===== src/rtl/pmu_i2c_arbiter.sv =====
// Round-robin arbiter sharing the PMU I2C byte engine among NUM_REQ requesters.
// The grant is held for a whole request sequence and is revoked by a hold watchdog.
module pmu_i2c_arbiter #(
  parameter int unsigned       NUM_REQ  = 2,
  parameter int unsigned       HOLD_W   = 16,
  parameter logic [HOLD_W-1:0] MAX_HOLD = 16'hFFFF
) (
  input  logic                 clk,
  input  logic                 reset,
  input  logic [NUM_REQ-1:0]   req,
  output logic [NUM_REQ-1:0]   gnt,
  output logic [NUM_REQ-1:0]   abort,
  input  logic [8*NUM_REQ-1:0] rq_data,
  input  logic [NUM_REQ-1:0]   rq_start,
  input  logic [NUM_REQ-1:0]   rq_done,
  input  logic [NUM_REQ-1:0]   rq_rw,
  input  logic [NUM_REQ-1:0]   rq_clear_failed,
  output logic [NUM_REQ-1:0]   rq_data_latch,
  output logic [NUM_REQ-1:0]   rq_in_data_valid,
  output logic [NUM_REQ-1:0]   rq_ready,
  output logic [NUM_REQ-1:0]   rq_failed,
  output logic [7:0]           rq_in_data,
  output logic [7:0]           i2c_data,
  output logic                 i2c_start,
  output logic                 i2c_done,
  output logic                 i2c_clear_failed,
  output logic                 i2c_rw,
  input  logic                 i2c_data_latch,
  input  logic                 i2c_in_data_valid,
  input  logic                 i2c_ready,
  input  logic                 i2c_failed,
  input  logic [7:0]           i2c_in_data,
  output logic [1:0]           owner
);

  typedef enum logic [1:0] {IDLE, OWN, DRAIN, ABORT} state_e;

  state_e              state_q, state_d;
  logic [NUM_REQ-1:0]  gnt_q, gnt_d;
  logic [NUM_REQ-1:0]  abort_q, abort_d;
  logic [1:0]          owner_q, owner_d;
  logic [1:0]          ptr_q, ptr_d;
  logic [HOLD_W-1:0]   hold_q, hold_d;

  logic [1:0]          sel_idx;
  logic [1:0]          ptr_next;
  logic [7:0]          own_data;
  logic                own_start, own_done, own_rw, own_clear, own_req;

  // Round-robin pick: smallest upward distance from the pointer wins.
  always_comb begin
    int unsigned best_d;
    int unsigned d;
    best_d  = NUM_REQ;
    d       = 0;
    sel_idx = '0;
    for (int unsigned i = 0; i < NUM_REQ; i++) begin
      d = (i + NUM_REQ - 32'(ptr_q)) % NUM_REQ;
      if (req[i] && (d < best_d)) begin
        best_d  = d;
        sel_idx = 2'(i);
      end
    end
  end

  always_comb begin
    own_data  = '0;
    own_start = 1'b0;
    own_done  = 1'b0;
    own_rw    = 1'b1;
    own_clear = 1'b0;
    own_req   = 1'b0;
    for (int unsigned i = 0; i < NUM_REQ; i++) begin
      if (owner_q == 2'(i)) begin
        own_data  = rq_data[8*i +: 8];
        own_start = rq_start[i];
        own_done  = rq_done[i];
        own_rw    = rq_rw[i];
        own_clear = rq_clear_failed[i];
        own_req   = req[i];
      end
    end
  end

  assign ptr_next = (owner_q == 2'(NUM_REQ - 1)) ? '0 : owner_q + 2'd1;

  always_ff @(posedge clk) begin
    if (reset) begin
      state_q <= IDLE;
      gnt_q   <= '0;
      abort_q <= '0;
      owner_q <= '0;
      ptr_q   <= '0;
      hold_q  <= '0;
    end else begin
      state_q <= state_d;
      gnt_q   <= gnt_d;
      abort_q <= abort_d;
      owner_q <= owner_d;
      ptr_q   <= ptr_d;
      hold_q  <= hold_d;
    end
  end

  always_comb begin
    state_d          = state_q;
    gnt_d            = gnt_q;
    abort_d          = '0;
    owner_d          = owner_q;
    ptr_d            = ptr_q;
    hold_d           = hold_q;
    i2c_start        = 1'b0;
    i2c_done         = 1'b0;
    i2c_clear_failed = 1'b0;
    i2c_rw           = 1'b1;
    i2c_data         = 8'h00;
    case (state_q)
      IDLE: begin
        if ((|req) && i2c_ready) begin
          state_d = OWN;
          owner_d = sel_idx;
          hold_d  = '0;
          for (int unsigned i = 0; i < NUM_REQ; i++) begin
            gnt_d[i] = (sel_idx == 2'(i));
          end
        end
      end
      OWN: begin
        i2c_start        = own_start;
        i2c_done         = own_done;
        i2c_clear_failed = own_clear;
        i2c_rw           = own_rw;
        i2c_data         = own_data;
        hold_d           = hold_q + 1'b1;
        // A req drop in the expiry cycle takes precedence over the watchdog.
        if (!own_req) begin
          state_d = DRAIN;
        end else if (hold_q == MAX_HOLD - 1'b1) begin
          state_d = ABORT;
          gnt_d   = '0;
          for (int unsigned i = 0; i < NUM_REQ; i++) begin
            abort_d[i] = (owner_q == 2'(i));
          end
        end
      end
      DRAIN: begin
        i2c_done         = 1'b1;
        i2c_clear_failed = own_clear;
        i2c_rw           = own_rw;
        i2c_data         = own_data;
        if (i2c_ready) begin
          state_d = IDLE;
          gnt_d   = '0;
          ptr_d   = ptr_next;
        end
      end
      ABORT: begin
        i2c_done         = 1'b1;
        i2c_clear_failed = 1'b1;
        if (i2c_ready) begin
          state_d = IDLE;
          ptr_d   = ptr_next;
        end
      end
      default: state_d = IDLE;
    endcase
  end

  // Engine strobes reach only the granted requester; gnt is zero in IDLE and ABORT.
  assign rq_data_latch    = gnt_q & {NUM_REQ{i2c_data_latch}};
  assign rq_in_data_valid = gnt_q & {NUM_REQ{i2c_in_data_valid}};
  assign rq_ready         = gnt_q & {NUM_REQ{i2c_ready}};
  assign rq_failed        = gnt_q & {NUM_REQ{i2c_failed}};
  assign rq_in_data       = i2c_in_data;

  assign gnt   = gnt_q;
  assign abort = abort_q;
  assign owner = owner_q;

endmodule


===== config.mk =====
export PLATFORM = ihp-sg13g2
export DESIGN_NAME = pmu_i2c_arbiter
export DESIGN_NICKNAME = d
export VERILOG_FILES = /design/src/rtl/pmu_i2c_arbiter.sv
export SDC_FILE = /design/constraint.sdc
export NUM_CORES = 1
export LEC_CHECK = 0
export BUFFER_PORTS_ARGS = -buffer_cell sg13g2_buf_4
export CAP_MARGIN = 25
export CELL_PAD_IN_SITES_DETAIL_PLACEMENT = 0
export CELL_PAD_IN_SITES_GLOBAL_PLACEMENT = 1
export CORE_MARGIN = 20
export CORE_UTILIZATION = 34
export DETAILED_ROUTE_END_ITERATION = 16
export GPL_TIMING_DRIVEN = 0
export HOLD_SLACK_MARGIN = 0.08
export PLACE_DENSITY_LB_ADDON = 0.1
export REMOVE_ABC_BUFFERS = 1
export SYNTH_ARGS = -nofsm -noshare
export SYNTH_HDL_FRONTEND = slang
export SYNTH_SLANG_ARGS = --single-unit

===== constraint.sdc =====
create_clock -name clk -period 0.98 [get_ports clk]
set_input_delay 0.196 -clock clk [delete_from_list [all_inputs] [get_ports clk]]
set_output_delay 0.196 -clock clk [all_outputs]
set_load 0.02 [all_outputs]

==> impl_metrics.csv, run 1 <==
group,metric,value,unit
status,status,"finished with violations",
status,violations,"setup timing",
route,vias_per_cell,5.464,
flow_run,maxCapViolCount,0,
route,dr_wl_metal3,3491,um
min_path,worstHoldPathType,"in -> reg",
clock_network,cts_root_buffer,"buf_4",
setup_path,cp.arrival,900,ps
synthesis,synthFlopType,"dfrbpq_1",
sta,finalMaxSlewViolations,0,
sta,relSlewSlack,90.23,%
clock_network,cts_hold_buf,0,
sta,setup_viol,23,
power,p_leak,267.5,nW
setup_path,end_kind,"output port",
min_path,hold_depth,3,
route,wl_metal2,4587,um
clock_network,cts_tree,"built",
clock_network,clk_path_buf_depth,2,
global_route,grt_antenna_before_repair,0,
sta,setup_slack,-112.2,ps
sta,holdWs,283.0,ps
clock_network,clock_latency,190,ps
clock_network,cts_sinks,24,
die,initial_core_util,35.21,%
sta,drv_fanout,0,
sta,fin_crit_sh,111.4,%
setup_path,path_max_fanout,7,
die,core,8491,um2
setup_path,cp_slowest_stage_delay,220,ps
clock_network,cts_made_buffers,5,
synthesis,synth.avg_cell_area,14.04,um2
route,drc,0,
setup_path,cp_data_required_time,780,ps
setup_path,path_cells,"buf_8 > mux2_1 > a21oi_2 > nor2_2 > buf_8",
setup_path,crit_path_start,"owner[0]",
sta,skew,4.540,ps
route,dr.pass1.iters,4,
synthesis,synth_warnings,1,
finish,nNetsFinal,376,
route,wl_per_cell,24.78,um
power,p_per_area,476.7,nW/um2
setup_path,crit_path_frequent_cell,"buf_8",
route,drt-initial-drc-count,70,
route,metal4_length,197,um
sta,hold_viol_final,0,
route,antenna_left,0,
setup_path,r2r-end,"abort[0]",
die,well_tap_count,0,
finish,drive_above_1_share,41.02,%
die,die_area,17900,um2
setup_path,critPathLaunchType,"flop",
place,placed_cells,285,
place,dp_hpwl,6125,um
min_path,worstHoldStart,"i2c_ready",
global_route,grt_max_degree,9,
route,dr_total_vias,1825,
setup_path,reg2reg_from,"owner[0]",
finish,final-instance-count-excl-fill,334,
finish,area_delta_synth_final,60.92,%
die,die_x,133.8,um
sta,rsz0062_at_grt,"true",
synthesis,netlist_instances,213,
synthesis,mappedNetlistArea,2990,um2
setup_path,r2r_slack,-70,ps
finish,n_antenna_cell,0,
global_route,first_global_vias,1810,
place,gp_congestion,0.5245,
setup_path,critPathSlowestCell,"dfrbpq_2",
power,vdd_ir_drop_max,4.763,mV
min_path,min_to,"state_q[0]",
setup_path,r2r_cells,7,
setup_path,critPathKind,"reg -> out",
place,port_buffers,56,
sta,period_needed,1092,ps
sta,worstMarginPinSlew,245.1,ps
clock_network,clk_pin_slew,50,ps
route,finalWirelength,8275,um
die,rows,24,
die,die_h,133.8,um
die,num_io_pins,74,
sta,fmax,0.9156,GHz
global_route,grt.total_usage,6.226,%
synthesis,ys_seq_area_share,39.32,%
global_route,grt_first_pass_wirelength,12200,um
synthesis,ys_types,34,
global_route,overflow,0,
synthesis,postSynthRegisterBits,24,
clock_network,htree_levels,2,
cell usage in the layout (no fill, tap or decap), types with 2 or more instances in the layout:
cell type and instances:
nor3_2 4, nand3b_1 2, dfrbpq_1 11, and4_2 2, nor3_1 8, nand2b_1 2, a221oi_1 3, mux2_1 7
tiehi 24, or4_1 3, nand3_1 10, dfrbpq_2 13, o21ai_1 16, inv_1 8, a21oi_2 14, nor2_2 3
or2_1 2, nand2_1 22, buf_1 30, and3_1 6, nand4_1 8, buf_2 8, and2_1 16, nor4_2 2
nand2_2 4, and3_2 3, a21oi_1 7, nor2_1 5, buf_8 23, buf_4 55, inv_4 2
metrics by stage:
| stage | TNS (ps) | utilization [%] | total power [mW] | instance area (um2) | setup WS (ps) |
|---|---|---|---|---|---|
| after floorplan | -304.8 | - | 1.540 | 2997 | -60.19 |
| after global placement | -7003 | 44.87 | 1.735 | 3810 | -295.3 |
| after CTS | -1527 | 52.12 | 2.251 | 4425 | -115.3 |
| final | -1504 | 56.67 | 2.294 | 4812 | -112.2 |
| after global routing | -2938 | 56.67 | 2.384 | 4812 | -173.8 |
| after detailed placement | -5548 | 45.81 | 1.748 | 3890 | -355.9 |
state kept, by name, summed over array words and instances (netlist names):
name	count
gnt	2
hold_q	16
state_q	2
owner	1
ptr_q	1
abort	2
cell usage after synthesis, drive strengths merged (2+ instances only):
cell type	count	area [um2]
a21o	2	25.40
a21oi	21	196.0
a221oi	3	43.55
and2	17	154.2
and3	9	114.3
and4	3	43.55
buf	18	159.7
dfrbpq	24	1176
inv	11	59.88
mux2	7	127.0
nand2	26	188.7
nand2b	2	18.14
nand3	10	90.72
nand3b	2	25.40
nand4	8	87.09
nor2	8	58.06
nor2b	2	21.77
nor3	12	116.1
nor4	2	21.77
o21ai	16	145.2
or2	2	18.14
or4	3	43.55
critical path: cells and delay by family, from the launching register on:
family	cells	cell delay [ps]
flops	1	220
mux	1	180
buf+inv	2	170
compound gates	1	80
simple gates	1	50
area by class of cell:
type / instances / area, um2
Timing Repair Buffer: 111 / 1559
Fill cell: 488 / 3680
Tie cell: 25 / 181.4
Sequential cell: 24 / 1199
Clock buffer: 5 / 72.58
Multi-Input combinational cell: 158 / 1727
Inverter: 11 / 72.58
where the power goes:
| part | switching, mW | internal [mW] | total [mW] |
|---|---|---|---|
| clock | 0.208 | 0.188 | 0.396 |
| combinational | 0.247 | 0.283 | 0.529 |
| sequential | 0.0171 | 1.35 | 1.37 |
how the worst max path moves through the flow:
stage	endpoint	slack, ps	depth (start not counted)
4_1_cts	i2c_done	-120	5
3_3_place_gp	i2c_done	-300	4
2_1_floorplan	i2c_done	-60	3
3_5_place_dp	hold_q[11]	-360	6
5_1_grt	i2c_data[6]	-170	5
6_report	i2c_clear_failed	-110	5
cell families after synthesis:
| kind of cell | count (synthesis) | synth area share (%) |
|---|---|---|
| compound gates | 42 | 13.71 |
| xor+xnor | 2 | 0.9709 |
| buf+inv | 29 | 7.342 |
| flops | 24 | 39.32 |
| mux | 7 | 4.248 |
| other cells | 2 | 0.4854 |
| simple gates | 107 | 33.92 |
routing by layer:
| metal | track usage, % | part of all wire (%) |
|---|---|---|
| Metal3 | 9.527 | 42 |
| Metal2 | 16.24 | 55 |
| Metal5 | 0 | 0 |
| Metal4 | 0 | 2.4 |
what timing repair did:
action / 4_1_cts / 5_1_grt
pin swaps: 14 / 25
cloned: 0 / 0
endpoints found under the setup margin: 35 / 31
resized for setup: 54 / 35
setup buffers: 24 / 21
Power figures use the tool's default switching activity.
==> run 2, diff against run 1 <==
ABC_AREA = 1   (was unset)
CORE_UTILIZATION = 32   (was 34)
CTS_CLUSTER_SIZE = 6   (was unset)
==> run 2 against run 1 <==
Effect of this change:
- the flow still finishes with violations (setup timing)
- non-clock buffer count fell by 2
- utilization rose by 2.0 points
- area after synthesis down 7.0%
- die area decreased by 0.87%
- sequential power increased by 8%
- synthesized cell count increased by 6.1%
- total power increased by 44%
- final cell count grew 5.1%
- critical path depth grew 2
- register-to-register slack worse by 20 ps
==> impl_metrics.csv, run 2 <==
group,metric,value,unit
setup_path,crit_family,"buffers and inverters",
global_route,grt_max_degree,9,
min_path,worstHoldPathType,"in -> reg",
place,gp_congestion,0.5327,
flow_run,maxCapViolCount,0,
global_route,grt.total_usage,5.547,%
sta,tns,-2042,ps
finish,area_delta_synth_final,70.04,%
synthesis,mappedNetlistArea,2780,um2
sta,period_needed,1118,ps
setup_path,cp_slowest_stage_delay,230,ps
setup_path,end_kind,"output port",
power,p_leak,241.2,nW
min_path,worstHoldStart,"reset",
min_path,hold_depth,2,
die,die_x,133.2,um
power,power,3.304,mW
clock_network,clk_path_buf_depth,2,
finish,final_cell_mix,"buf_4 (53), buf_1 (37), nand2_1 (35)",
route,vias_per_cell,4.735,
global_route,grt_first_pass_wirelength,10890,um
setup_path,cp_num_buf_inv,4,
route,metal4_length,57,um
finish,final_util,58.68,%
global_route,first_global_vias,1738,
clock_network,htree_levels,2,
clock_network,cts_sinks,24,
setup_path,critPathLaunchType,"flop",
finish,layout_commonest_cell,"buf_4",
sta,setup_viol,26,
setup_path,reg2reg_from,"hold_q[6]",
route,antenna_left,0,
setup_path,critPathSlowestCell,"dfrbpq_2",
clock_network,cts_made_buffers,5,
place,placed_cells,299,
route,finalWirelength,7279,um
die,die_area,17740,um2
sta,skew,7.850,ps
synthesis,yosys.area.top_type,"dfrbpq_1",
sta,fmax,0.8942,GHz
finish,n_antenna_cell,0,
clock_network,cts_root_buffer,"buf_4",
sta,fin_crit_sh,114.1,%
power,p_per_area,699.0,nW/um2
sta,relSlewSlack,93.12,%
clock_network,cts_tree,"built",
sta,worstMarginPinSlew,172.6,ps
sta,hold_viol_final,0,
status,status,"finished with violations",
setup_path,cp.arrival,920,ps
clock_network,clock_latency,190,ps
synthesis,netlist_instances,226,
place,port_buffers,56,
route,dr.pass1.iters,4,
route,dr_wl_metal3,3004,um
global_route,overflow,0,
die,initial_core_util,34.51,%
place,place_area,3716,um2
route,drc,0,
synthesis,yosysTopAreaCellShare,42.30,%
power,vdd_ir_drop_max,8.709,mV
finish,nFillCells,479,
synthesis,ys_seq_area_share,42.30,%
status,violations,"setup timing",
setup_path,critPathKind,"reg -> out",
setup_path,r2r-end,"hold_q[14]",
die,num_io_pins,74,
die,die_h,133.2,um
route,wl_per_cell,20.74,um
sta,finalMaxSlewViolations,0,
route,wl_metal2,4217,um
route,dr_total_vias,1662,
setup_path,cp_data_required_time,780,ps
die,well_tap_count,0,
place,dp_hpwl,5350,um
synthesis,netlist_top_cells_count,"nand2_1 (54), inv_1 (29), nor2_1 (27)",
finish,top_register,"hold_q",
die,rows,23,
route,drt-initial-drc-count,48,
sta,rsz0062_at_grt,"true",
finish,drive_above_1_share,44.44,%
synthesis,synthTopCellsByArea,"dfrbpq_1 (42%), nand2_1 (14%), nor2_1 (7.0%)",
sta,setup_slack,-138.3,ps
min_path,min_to,"hold_q[12]",
die,core,8054,um2
finish,final-instance-count-excl-fill,351,
synthesis,postSynthRegisterBits,24,
sta,drv_fanout,0,
setup_path,r2r_slack,-90,ps
finish,nNetsFinal,393,
synthesis,synth_warnings,1,
synthesis,yosysMostFrequentCell,"nand2_1",
synthesis,synthFlopType,"dfrbpq_1",
synthesis,ys_types,23,
setup_path,path_cells,"inv_4 > nand2_2 > inv_4 > buf_8 > o21ai_1 > o21ai_1 > buf_4",
finish,final_area,4727,um2
synthesis,synth.avg_cell_area,12.30,um2
clock_network,clk_pin_slew,50,ps
sta,holdWs,153.4,ps
setup_path,r2r_cells,8,
finish,largest_reg_flops,16,
setup_path,path_max_fanout,5,
place,place_ws,-529.7,ps
global_route,grt_antenna_before_repair,0,
## run 2: changes by cell type after synthesis, sizes merged, moves of 4 or more
cell,previous run,this run
and3,9,1
inv,11,30
nand2,26,58
buf,18,12
mux2,7,0
nor2,8,31
and2,17,3
nand4,8,4
## run 2: final cells by class
| class | instances | area (um2) | share of cell area (%) |
|---|---|---|---|
| Multi-Input combinational cell | 158 | 1550 | 32.78 |
| Tie cell | 25 | 181.4 | 3.839 |
| Clock buffer | 5 | 72.58 | 1.536 |
| Timing Repair Buffer | 109 | 1517 | 32.09 |
| Sequential cell | 24 | 1196 | 25.30 |
| Inverter | 30 | 210.5 | 4.453 |
## run 2: layer usage
layer | share of wire (%) | track usage (%) | up-vias
Metal1 | - | - | 954
Metal2 | 58 | 13.79 | 699
Metal3 | 41 | 8.981 | 9
Metal4 | 0.78 | 0 | 0
Metal5 | 0 | 0 | -
## run 2: cells by family (layout without fill, tap and decap cells)
group | count (synthesis) | count (layout) | share of synthesized area, %
AND/OR/NAND/NOR | 122 | 122 | 35.97
buffers and inverters | 42 | 144 | 9.073
AO/OA/AOI/OAI | 36 | 36 | 12.14
flip-flops | 24 | 24 | 42.30
other | 2 | 25 | 0.5222
## run 2: worst max-delay path by stage
stage / end / slack, ps / depth (start not counted) / startpoint
floorplan: i2c_rw / -110 / 3 / owner[0]
global placement: i2c_done / -320 / 4 / owner[0]
detailed placement: i2c_done / -530 / 8 / owner[0]
CTS: i2c_done / -140 / 7 / owner[0]
global route: i2c_done / -210 / 7 / state_q[1]
finish: i2c_done / -140 / 7 / state_q[1]
## run 2: power breakdown
group | switching [mW] | internal [mW]
Sequential | 0.0599 | 1.42
Combinational | 0.674 | 0.750
Clock | 0.207 | 0.188
Total | 0.941 | 2.36
## run 2: worst register-to-register path, delay by kind of cell, from the launching register on
kind / cells / stage delay (ps)
simple gates: 7 / 700
flops: 1 / 190
compound gates: 1 / 70
## run 2: timing repair
item / CTS / global route
pin swaps: 20 / 20
endpoints found under the setup margin: 33 / 33
cloned: 0 / 0
resized for setup: 54 / 60
hold buffers: 0 / 0
setup buffers: 31 / 21
==> run 3, diff against run 2 <==
CORE_MARGIN = unset   (was 20)
==> run 3 against run 2 <==
Effect of this change:
- the run still ends with setup timing unresolved
- final cell count is 1.1% higher
- first-iteration DRC count is 29% higher
- global-route usage is 0.067 points higher
- worst setup slack better by 19 ps
- clock skew is 6.0 ps lower
- non-clock buffer count is 4 higher
- final area is 0.61% lower
- count of clock-buffer cells in the layout stayed put
- combinational power hardly changed
- die area is 7.4% lower
==> impl_metrics.csv, run 3 (synthesis gave the netlist of run 2 again) <==
group,metric,value,unit
power,p_per_area,701.1,nW/um2
setup_path,r2r_cells,8,
sta,setup_slack,-119.3,ps
die,die_x,128.2,um
die,die_h,128.2,um
clock_network,cts_hold_buf,0,
sta,relSlewSlack,91.59,%
global_route,grt_antenna_before_repair,0,
finish,n_antenna_cell,0,
place,placed_cells,299,
route,vias_per_cell,4.800,
sta,setup_viol,29,
min_path,worstHoldStart,"reset",
global_route,grt_first_pass_wirelength,10360,um
route,drc,0,
setup_path,cp_data_required_time,1060,ps
clock_network,cts_tree,"built",
setup_path,critPathKind,"reg -> reg",
finish,final_cell_mix,"buf_4 (53), buf_1 (44), nand2_1 (35)",
route,finalWirelength,6930,um
route,dr_wl_metal3,3027,um
sta,rsz0062_at_grt,"true",
die,num_io_pins,74,
clock_network,clk_path_buf_depth,2,
route,drt-initial-drc-count,62,
place,dp_hpwl,5079,um
finish,area_delta_synth_final,68.99,%
sta,skew,1.860,ps
route,dr_total_vias,1704,
sta,fmax,0.9097,GHz
global_route,first_global_vias,1785,
sta,finalMaxSlewViolations,0,
finish,final-instance-count-excl-fill,355,
global_route,grt_max_degree,9,
global_route,grt.total_usage,5.614,%
setup_path,r2r_slack,-120,ps
flow_run,maxCapViolCount,0,
finish,final_util,55.89,%
clock_network,cts_made_buffers,5,
setup_path,cp.arrival,1180,ps
die,die_area,16440,um2
finish,regArea,1196,um2
min_path,hold_depth,2,
min_path,min_to,"hold_q[12]",
place,port_buffers,56,
power,vdd_ir_drop_max,6.340,mV
global_route,overflow,0,
setup_path,r2r-end,"hold_q[12]",
finish,largest_reg_flops,16,
place,gp_congestion,0.5017,
sta,hold_viol_final,0,
clock_network,clock_latency,190,ps
setup_path,end_kind,"flop",
finish,drive_above_1_share,41.69,%
sta,drv_fanout,0,
clock_network,cts_root_buffer,"buf_4",
route,antenna_left,0,
route,dr.pass1.iters,4,
die,core,8404,um2
route,wl_per_cell,19.52,um
die,rows,24,
clock_network,htree_levels,2,
status,status,"finished with violations",
finish,top_register,"hold_q",
finish,multi_input_area,1533,um2
clock_network,cts_sinks,24,
finish,nFillCells,497,
setup_path,critPathLaunchType,"flop",
route,wl_metal2,3861,um
setup_path,path_max_fanout,5,
die,initial_core_util,33.07,%
finish,layout_commonest_cell,"buf_4",
sta,fin_crit_sh,112.2,%
finish,nNetsFinal,397,
sta,holdWs,167.5,ps
min_path,worstHoldPathType,"in -> reg",
sta,worstMarginPinSlew,211.0,ps
die,well_tap_count,0,
setup_path,reg2reg_from,"hold_q[1]",
status,violations,"setup timing",
clock_network,clk_pin_slew,50,ps
sta,period_needed,1099,ps
power,p_leak,263.6,nW
route,metal4_length,42,um
run 3: cell count changes in the layout (fill, tap and decap cells not counted), sizes merged:
cell / before / now
buf: 114 / 118
run 3: repair_timing:
action                     in CTS  in global routing
setup endpoints to repair      33                 32
setup buffers                  34                 24
pin swaps                      19                 33
resized for setup              44                 56
run 3: worst max-delay path, stage by stage (launching register included):
cell      delay (ps)
dfrbpq_2         200
nand2_2           80
nor2_2            80
nand3_1          120
nor3_2           200
buf_1            120
buf_1             60
nand3b_1          70
a21oi_2           50
run 3: per-stage QoR:
stage	total power [mW]	cell area [um2]	worst slack, ps	setup TNS [ps]
after floorplan	1.926	2859	-110.9	-435.5
after global placement	2.358	3672	-319.3	-5268
after detailed placement	2.380	3716	-542.7	-7087
after CTS	3.077	4291	-140.3	-2436
after global routing	3.466	4697	-222.4	-4479
final	3.293	4697	-119.3	-2160
run 3: routing by layer:
layer   share of wire, %  up-vias  track usage, %
Metal5                 0        -               0
Metal4              0.61        0               0
Metal3                44        8           9.810
Metal1                 -      962               -
Metal2                56      734           12.97
run 3: cell type report:
type | instances | area share [%]
Tie cell | 25 | 3.862
Multi-Input combinational cell | 158 | 32.64
Inverter | 30 | 4.480
Timing Repair Buffer | 113 | 32.02
Sequential cell | 24 | 25.45
Clock buffer | 5 | 1.545
run 3: worst max path at each step:
stage,startpoint,to,slack [ps]
finish,hold_q[1],hold_q[12],-120
global route,hold_q[1],hold_q[15],-220
CTS,owner[0],i2c_done,-140
detailed placement,owner[0],i2c_done,-540
global placement,owner[0],i2c_done,-320
floorplan,owner[0],i2c_rw,-110
run 3: power by group:
part / switching, mW / internal (mW) / total, mW
Combinational: 0.674 / 0.744 / 1.42
Sequential: 0.0526 / 1.42 / 1.48
Clock: 0.209 / 0.188 / 0.398
